==> src/rtl/grf_wb_arbiter_if.sv <==
// Bundle of the GRF write-port arbiter signals: WB port P, multi-cycle port M,
// decode read addresses, and the arbitrated GRF write port.
interface grf_wb_arbiter_if #(
    parameter int unsigned DEPTH = 4
);
    localparam int unsigned CNT_W = $clog2(DEPTH + 1);

    logic             p_we;
    logic [4:0]       p_a3;
    logic [31:0]      p_wd;
    logic [31:0]      p_pc;
    logic             m_valid;
    logic             m_ready;
    logic [4:0]       m_a3;
    logic [31:0]      m_wd;
    logic [31:0]      m_pc;
    logic [4:0]       rd_a1;
    logic [4:0]       rd_a2;
    logic             pend1;
    logic             pend2;
    logic             hold_req;
    logic             grf_we;
    logic [4:0]       grf_a3;
    logic [31:0]      grf_wd;
    logic [31:0]      grf_pc;
    logic [CNT_W-1:0] fifo_count;

    // Arbiter side
    modport slave (
        input  p_we, p_a3, p_wd, p_pc,
        input  m_valid, m_a3, m_wd, m_pc,
        input  rd_a1, rd_a2,
        output m_ready, pend1, pend2, hold_req,
        output grf_we, grf_a3, grf_wd, grf_pc, fifo_count
    );

    // Pipeline / environment side
    modport master (
        output p_we, p_a3, p_wd, p_pc,
        output m_valid, m_a3, m_wd, m_pc,
        output rd_a1, rd_a2,
        input  m_ready, pend1, pend2, hold_req,
        input  grf_we, grf_a3, grf_wd, grf_pc, fifo_count
    );
endinterface

==> src/rtl/grf_wb_arbiter.sv <==
// Single GRF write port shared between WB (always wins) and a FIFO of late
// multi-cycle results that drain in idle WB cycles, with hazard and starvation flags.
module grf_wb_arbiter #(
    parameter int unsigned DEPTH      = 4,
    parameter int unsigned STARVE_MAX = 8
) (
    input  logic           clk,
    input  logic           reset,
    grf_wb_arbiter_if.slave bus
);
    localparam int unsigned PTR_W  = $clog2(DEPTH);
    localparam int unsigned CNT_W  = $clog2(DEPTH + 1);
    localparam int unsigned WAIT_W = $clog2(STARVE_MAX + 1);

    logic [4:0]        a3_q [DEPTH];
    logic [31:0]       wd_q [DEPTH];
    logic [31:0]       pc_q [DEPTH];
    logic [DEPTH-1:0]  live_q, live_d;
    logic [PTR_W-1:0]  head_q, head_d, tail_q, tail_d;
    logic [CNT_W-1:0]  count_q, count_d;
    logic [WAIT_W-1:0] wait_q, wait_d;
    logic              hold_q, hold_d;

    logic              empty_c, p_grant_c, pop_c, push_c, ready_c;
    logic [DEPTH-1:0]  kill_c, match1_c, match2_c;

    // Grant, handshake and per-slot address matches
    always_comb begin
        empty_c   = (count_q == '0);
        ready_c   = !reset && (count_q < CNT_W'(DEPTH));
        p_grant_c = bus.p_we && (bus.p_a3 != 5'd0);
        pop_c     = !reset && !p_grant_c && !empty_c;
        push_c    = ready_c && bus.m_valid && (bus.m_a3 != 5'd0);
        kill_c    = '0;
        match1_c  = '0;
        match2_c  = '0;
        for (int i = 0; i < DEPTH; i++) begin
            kill_c[i]   = p_grant_c && live_q[i] && (a3_q[i] == bus.p_a3);
            match1_c[i] = live_q[i] && (a3_q[i] == bus.rd_a1);
            match2_c[i] = live_q[i] && (a3_q[i] == bus.rd_a2);
        end
    end

    // GRF write port; address/data are zeroed whenever no write happens
    always_comb begin
        bus.grf_we = 1'b0;
        bus.grf_a3 = 5'd0;
        bus.grf_wd = 32'd0;
        bus.grf_pc = 32'd0;
        if (!reset) begin
            if (p_grant_c) begin
                bus.grf_we = 1'b1;
                bus.grf_a3 = bus.p_a3;
                bus.grf_wd = bus.p_wd;
                bus.grf_pc = bus.p_pc;
            end else if (pop_c && live_q[head_q]) begin
                bus.grf_we = 1'b1;
                bus.grf_a3 = a3_q[head_q];
                bus.grf_wd = wd_q[head_q];
                bus.grf_pc = pc_q[head_q];
            end
        end
    end

    assign bus.m_ready    = ready_c;
    assign bus.pend1      = (bus.rd_a1 != 5'd0) && (|match1_c);
    assign bus.pend2      = (bus.rd_a2 != 5'd0) && (|match2_c);
    assign bus.hold_req   = hold_q;
    assign bus.fifo_count = count_q;

    // Next state: a same-cycle push is applied after the kill so it stays live
    always_comb begin
        live_d  = live_q & ~kill_c;
        head_d  = head_q;
        tail_d  = tail_q;
        wait_d  = wait_q;
        hold_d  = hold_q;
        count_d = count_q + CNT_W'(push_c) - CNT_W'(pop_c);
        if (pop_c) begin
            live_d[head_q] = 1'b0;
            head_d         = head_q + PTR_W'(1);
        end
        if (push_c) begin
            live_d[tail_q] = 1'b1;
            tail_d         = tail_q + PTR_W'(1);
        end
        if (empty_c || pop_c) begin
            wait_d = '0;
        end else if (wait_q != WAIT_W'(STARVE_MAX)) begin
            wait_d = wait_q + WAIT_W'(1);
        end
        if (pop_c) begin
            hold_d = 1'b0;
        end else if (wait_q == WAIT_W'(STARVE_MAX)) begin
            hold_d = 1'b1;
        end
    end

    always_ff @(posedge clk) begin
        if (reset) begin
            live_q  <= '0;
            head_q  <= '0;
            tail_q  <= '0;
            count_q <= '0;
            wait_q  <= '0;
            hold_q  <= 1'b0;
        end else begin
            live_q  <= live_d;
            head_q  <= head_d;
            tail_q  <= tail_d;
            count_q <= count_d;
            wait_q  <= wait_d;
            hold_q  <= hold_d;
        end
    end

    // Payload storage needs no reset; occupancy is tracked by live/count
    always_ff @(posedge clk) begin
        if (push_c) begin
            a3_q[tail_q] <= bus.m_a3;
            wd_q[tail_q] <= bus.m_wd;
            pc_q[tail_q] <= bus.m_pc;
        end
    end
endmodule
==> src/flat_wrapper.sv <==
// flat-port wrapper written by rule: the top's interface ports become plain ports
module grf_wb_arbiter_flat 
#(
    parameter int unsigned DEPTH      = 4,
    parameter int unsigned STARVE_MAX = 8
)
  (clk, reset, bus_p_we, bus_p_a3, bus_p_wd, bus_p_pc, bus_m_valid, bus_m_a3, bus_m_wd, bus_m_pc, bus_rd_a1, bus_rd_a2, bus_m_ready, bus_pend1, bus_pend2, bus_hold_req, bus_grf_we, bus_grf_a3, bus_grf_wd, bus_grf_pc, bus_fifo_count);
  grf_wb_arbiter_if #(.DEPTH(DEPTH)) bus_i ();
  input  logic clk;
  input  logic reset;
  input wire logic [$bits(bus_i.p_we)-1:0] bus_p_we;
  input wire logic [$bits(bus_i.p_a3)-1:0] bus_p_a3;
  input wire logic [$bits(bus_i.p_wd)-1:0] bus_p_wd;
  input wire logic [$bits(bus_i.p_pc)-1:0] bus_p_pc;
  input wire logic [$bits(bus_i.m_valid)-1:0] bus_m_valid;
  input wire logic [$bits(bus_i.m_a3)-1:0] bus_m_a3;
  input wire logic [$bits(bus_i.m_wd)-1:0] bus_m_wd;
  input wire logic [$bits(bus_i.m_pc)-1:0] bus_m_pc;
  input wire logic [$bits(bus_i.rd_a1)-1:0] bus_rd_a1;
  input wire logic [$bits(bus_i.rd_a2)-1:0] bus_rd_a2;
  output wire logic [$bits(bus_i.m_ready)-1:0] bus_m_ready;
  output wire logic [$bits(bus_i.pend1)-1:0] bus_pend1;
  output wire logic [$bits(bus_i.pend2)-1:0] bus_pend2;
  output wire logic [$bits(bus_i.hold_req)-1:0] bus_hold_req;
  output wire logic [$bits(bus_i.grf_we)-1:0] bus_grf_we;
  output wire logic [$bits(bus_i.grf_a3)-1:0] bus_grf_a3;
  output wire logic [$bits(bus_i.grf_wd)-1:0] bus_grf_wd;
  output wire logic [$bits(bus_i.grf_pc)-1:0] bus_grf_pc;
  output wire logic [$bits(bus_i.fifo_count)-1:0] bus_fifo_count;
  assign bus_i.p_we = bus_p_we;
  assign bus_i.p_a3 = bus_p_a3;
  assign bus_i.p_wd = bus_p_wd;
  assign bus_i.p_pc = bus_p_pc;
  assign bus_i.m_valid = bus_m_valid;
  assign bus_i.m_a3 = bus_m_a3;
  assign bus_i.m_wd = bus_m_wd;
  assign bus_i.m_pc = bus_m_pc;
  assign bus_i.rd_a1 = bus_rd_a1;
  assign bus_i.rd_a2 = bus_rd_a2;
  assign bus_m_ready = bus_i.m_ready;
  assign bus_pend1 = bus_i.pend1;
  assign bus_pend2 = bus_i.pend2;
  assign bus_hold_req = bus_i.hold_req;
  assign bus_grf_we = bus_i.grf_we;
  assign bus_grf_a3 = bus_i.grf_a3;
  assign bus_grf_wd = bus_i.grf_wd;
  assign bus_grf_pc = bus_i.grf_pc;
  assign bus_fifo_count = bus_i.fifo_count;
  grf_wb_arbiter #(.DEPTH(DEPTH), .STARVE_MAX(STARVE_MAX)) u_core (.clk(clk), .reset(reset), .bus(bus_i));
endmodule
==> config.mk <==
export PLATFORM = ihp-sg13g2
export DESIGN_NAME = grf_wb_arbiter_flat
export DESIGN_NICKNAME = d
export VERILOG_FILES = /design/src/rtl/grf_wb_arbiter_if.sv /design/src/rtl/grf_wb_arbiter.sv /design/src/flat_wrapper.sv
export SDC_FILE = /design/constraint.sdc
export NUM_CORES = 1
export LEC_CHECK = 0
export BUFFER_PORTS_ARGS = -buffer_cell sg13g2_buf_2
export CAP_MARGIN = 25
export CORE_MARGIN = 22
export CORE_UTILIZATION = 55
export DETAILED_ROUTE_END_ITERATION = 12
export PLACE_DENSITY = 0.83
export RECOVER_POWER = 100
export SYNTH_ARGS = -nofsm -noshare
export SYNTH_HDL_FRONTEND = slang
export SYNTH_SLANG_ARGS = --single-unit
==> constraint.sdc <==
create_clock -name clk -period 1.93 [get_ports clk]
set_clock_uncertainty 0.1 [all_clocks]
set_input_delay 0.193 -clock clk [delete_from_list [all_inputs] [get_ports clk]]
set_output_delay 0.193 -clock clk [all_outputs]
set_load 0.02 [all_outputs]
==> impl_metrics.ini <==
[power_and_ir_drop]
p_clk_share_pct = 29.1
p_seq_share_pct = 59.9
intPower_mw = 14.52
p_sw_share_pct = 17.00
powerDensity_nw_per_um2 = 525.4
p_switching_mw = 2.976
peakVddDrop_mv = 5.515
p_leak_nw = 1131
power.total_mw = 17.50
comb_power_share_pct = 11.0

[global_routing]
grt_pass1_wl_mm = 78.08
grt_pass1_vias = 10820
grt_start_max_net_pins = 10
grt_antenna_before_repair = 0
overflow = 0
grtUsageTotal_pct = 9.618

[setup_path]
cp_common_cell = buf_2
max_stage_delay_ns = 0.24
cp_slowest_cell = dfrbpq_1
cp-start-kind = flop
path_max_fanout = 8
worstSetupPathType = flop to output pin
crit_arrival_ns = 1.50
cp.buffers_inverters = 5
critPathRequiredTime_ns = 1.64
worstSetupEndpointType = output pin
crit_family = buffers and inverters
crit_chain = nor3_1 -> nor2_1 -> and3_2 -> buf_8 -> buf_2 -> buf_2 -> a22oi_1 -> inv_1 -> buf_1

[yosys]
synth_top_area_share_pct = 54.22
syn-instance-count = 1059
ys_seq_elements = 294
synth_cell_types = 32
yosys.area.top_type = dfrbpq_1
synth_warnings = 1
synth_ff_type = dfrbpq_1
ys_seq_area_share_pct = 54.22
synthesis.area_um2 = 26570
synthTopCellsByArea = dfrbpq_1, mux2_1, mux4_1, a22oi_1, xor2_1
synth.avg_cell_area_um2 = 25.09

[sta]
fin_crit_sh_pct = 92.84
worst-slew-pin-transition_ns = 0.3510
slew_viol_final = 0
setup_viol = 0
drv_fanout = 0
tns_ns = 0
fmax_mhz = 558.1
slew_headroom_pct = 86.00
rsz0062_at_grt = false
hold_viol = 0
period_needed_ns = 1.792

[worst_hold_path]
hold_class = primary input to flop

[layout]
area_growth_pct = 25.37
final_cell_mix = tiehi, dfrbpq_1, mux2_1
layout_commonest_cell = tiehi
nFillCells = 1965
finish.net_count = 1852
final_layout_size_suffix_gt1_share_pct = 15.04
num_antenna_cells = 0

[floorplanning]
rows = 57
die_w_um = 263.8
die_h_um = 263.8
pin_count = 229
nWellTaps = 0
fp.coreArea_um2 = 47260
start_util_pct = 56.21
dieArea_um2 = 69580

[job]
cap_violations = 0

[route]
wl_mm = 51.74
drc_errors = 0
vias = 9829
via_per_inst = 5.775
antenna_left = 0
route.detailed.wl_per_inst_um = 30.40
drtIter0Drc = 470
drtPass1Iterations = 5

[clocking]
numCtsBuffers = 46
cts.path.max_buffers = 3
ctsRootBufferMaster = buf_8
tritoncts = done
htree_levels = 3
clkSlewWorstSetupHoldPaths_ns = 0.03
clkSinkCount = 294
clock_latency_ns = 0.31

[placement]
gp_congestion = 0.5656
io_buffers = 228
dpl.hpwl_mm = 39.45

[status]
status = finished clean
repair_timing:
item                                    4_1_cts  5_1_grt
setup buffers                                 0        0
hold buffers                                 61        0
gates resized for setup                       0        7
endpoints found under the hold margin       196        0
endpoints found under the setup margin        0       28
Yosys cell counts, types with 2 or more instances:
cell,n
buf_8,14
nand2_1,4
a21oi_1,9
nand2b_1,2
nor3_1,12
and2_1,3
buf_4,10
nor4_2,2
xor2_1,45
and3_1,2
nor4_1,16
a21o_1,2
dfrbpq_1,294
buf_16,6
a22oi_1,69
nand4_1,8
mux4_1,70
buf_2,29
nor2_2,2
o21ai_1,4
inv_1,72
nand3_1,15
buf_1,47
nor2_1,18
xnor2_1,21
mux2_1,277
cell type report:
cell class | count | area [um2] | share of cell area, %
multi-input combinational | 586 | 10410 | 31.26
clock inverter | 1 | 7.258 | 0.02179
inverter | 72 | 391.9 | 1.177
tie | 294 | 2134 | 6.406
timing repair buffer | 406 | 3926 | 11.79
clock buffer | 49 | 2027 | 6.085
sequential | 294 | 14410 | 43.26
cell families (layout without fill, tap and decap cells):
group / Yosys count / in the layout / synth area share [%]
XOR/XNOR: 66 / 66 / 3.606
flip-flops: 294 / 294 / 54.22
AO/OA/AOI/OAI: 85 / 85 / 3.412
other: 1 / 294 / 0.02732
AND/OR/NAND/NOR: 88 / 88 / 3.210
buffers and inverters: 178 / 528 / 6.564
multiplexers: 347 / 347 / 28.96
per-layer routing:
| layer | part of all wire, % | GRT usage, % | vias up | wire, um |
|---|---|---|---|---|
| Metal3 | 45 | 15.67 | 172 | 23230 |
| Metal1 | - | - | 5120 | - |
| Metal4 | 1.8 | 0.08137 | 0 | 906 |
| Metal2 | 53 | 23.54 | 4537 | 27600 |
| Metal5 | 0 | 0 | - | 0 |
flip-flops by register name, summed over array words and instances, names as in the netlist, named ones only:
signal / flops
u_core.a3_q: 20
u_core.bus.fifo_count: 3
u_core.bus.hold_req: 1
u_core.head_q: 2
u_core.live_q: 4
u_core.pc_q: 128
u_core.tail_q: 2
u_core.wait_q: 4
u_core.wd_q: 128
worst paths after layout:
check	slack, ns	from	endpoint	cells after the start
setup / recovery	0.14	u_core.bus.fifo_count[1]	bus_grf_wd[27]	9
hold reg to reg	0.21	u_core.wd_q[1][16]	u_core.wd_q[1][16]	1
setup reg to reg	0.16	u_core.bus.fifo_count[2]	u_core.a3_q[2][0]	6
hold / removal	0.02	bus_m_pc[20]	u_core.pc_q[1][20]	2
power by group through the flow:
stage          Sequential (mW)  Clock, mW  Combinational [mW]
6_report                  10.5       5.10                1.92
5_1_grt                   10.6       5.34                2.07
4_1_cts                   10.5       5.13                1.92
2_1_floorplan             10.3          0                1.53
3_3_place_gp              10.5          0                1.78
3_5_place_dp              10.5          0                1.82
metrics by stage:
stage	setup WS (ns)	std cells	hold slack (ns)	area [um2]	util, %
after floorplan	0.4472	1352	0.1895	28690	-
after detailed placement	0.09641	1590	0.2093	30420	64.36
final	0.1382	1702	0.02118	33310	70.47
after global routing	0.0009307	1702	0.001022	33310	70.47
after CTS	0.04406	1701	0.002402	33450	70.77
after global placement	0.1283	1590	0.2076	30420	64.36
worst reg2reg max path, delay by kind of cell (launching register included):
| kind | cells | stage delay (ns) |
|---|---|---|
| AND/OR/NAND/NOR | 3 | 0.60 |
| buffers and inverters | 2 | 0.52 |
| flip-flops | 1 | 0.22 |
| multiplexers | 1 | 0.22 |
Note: power is estimated with default switching activity, not from simulation.
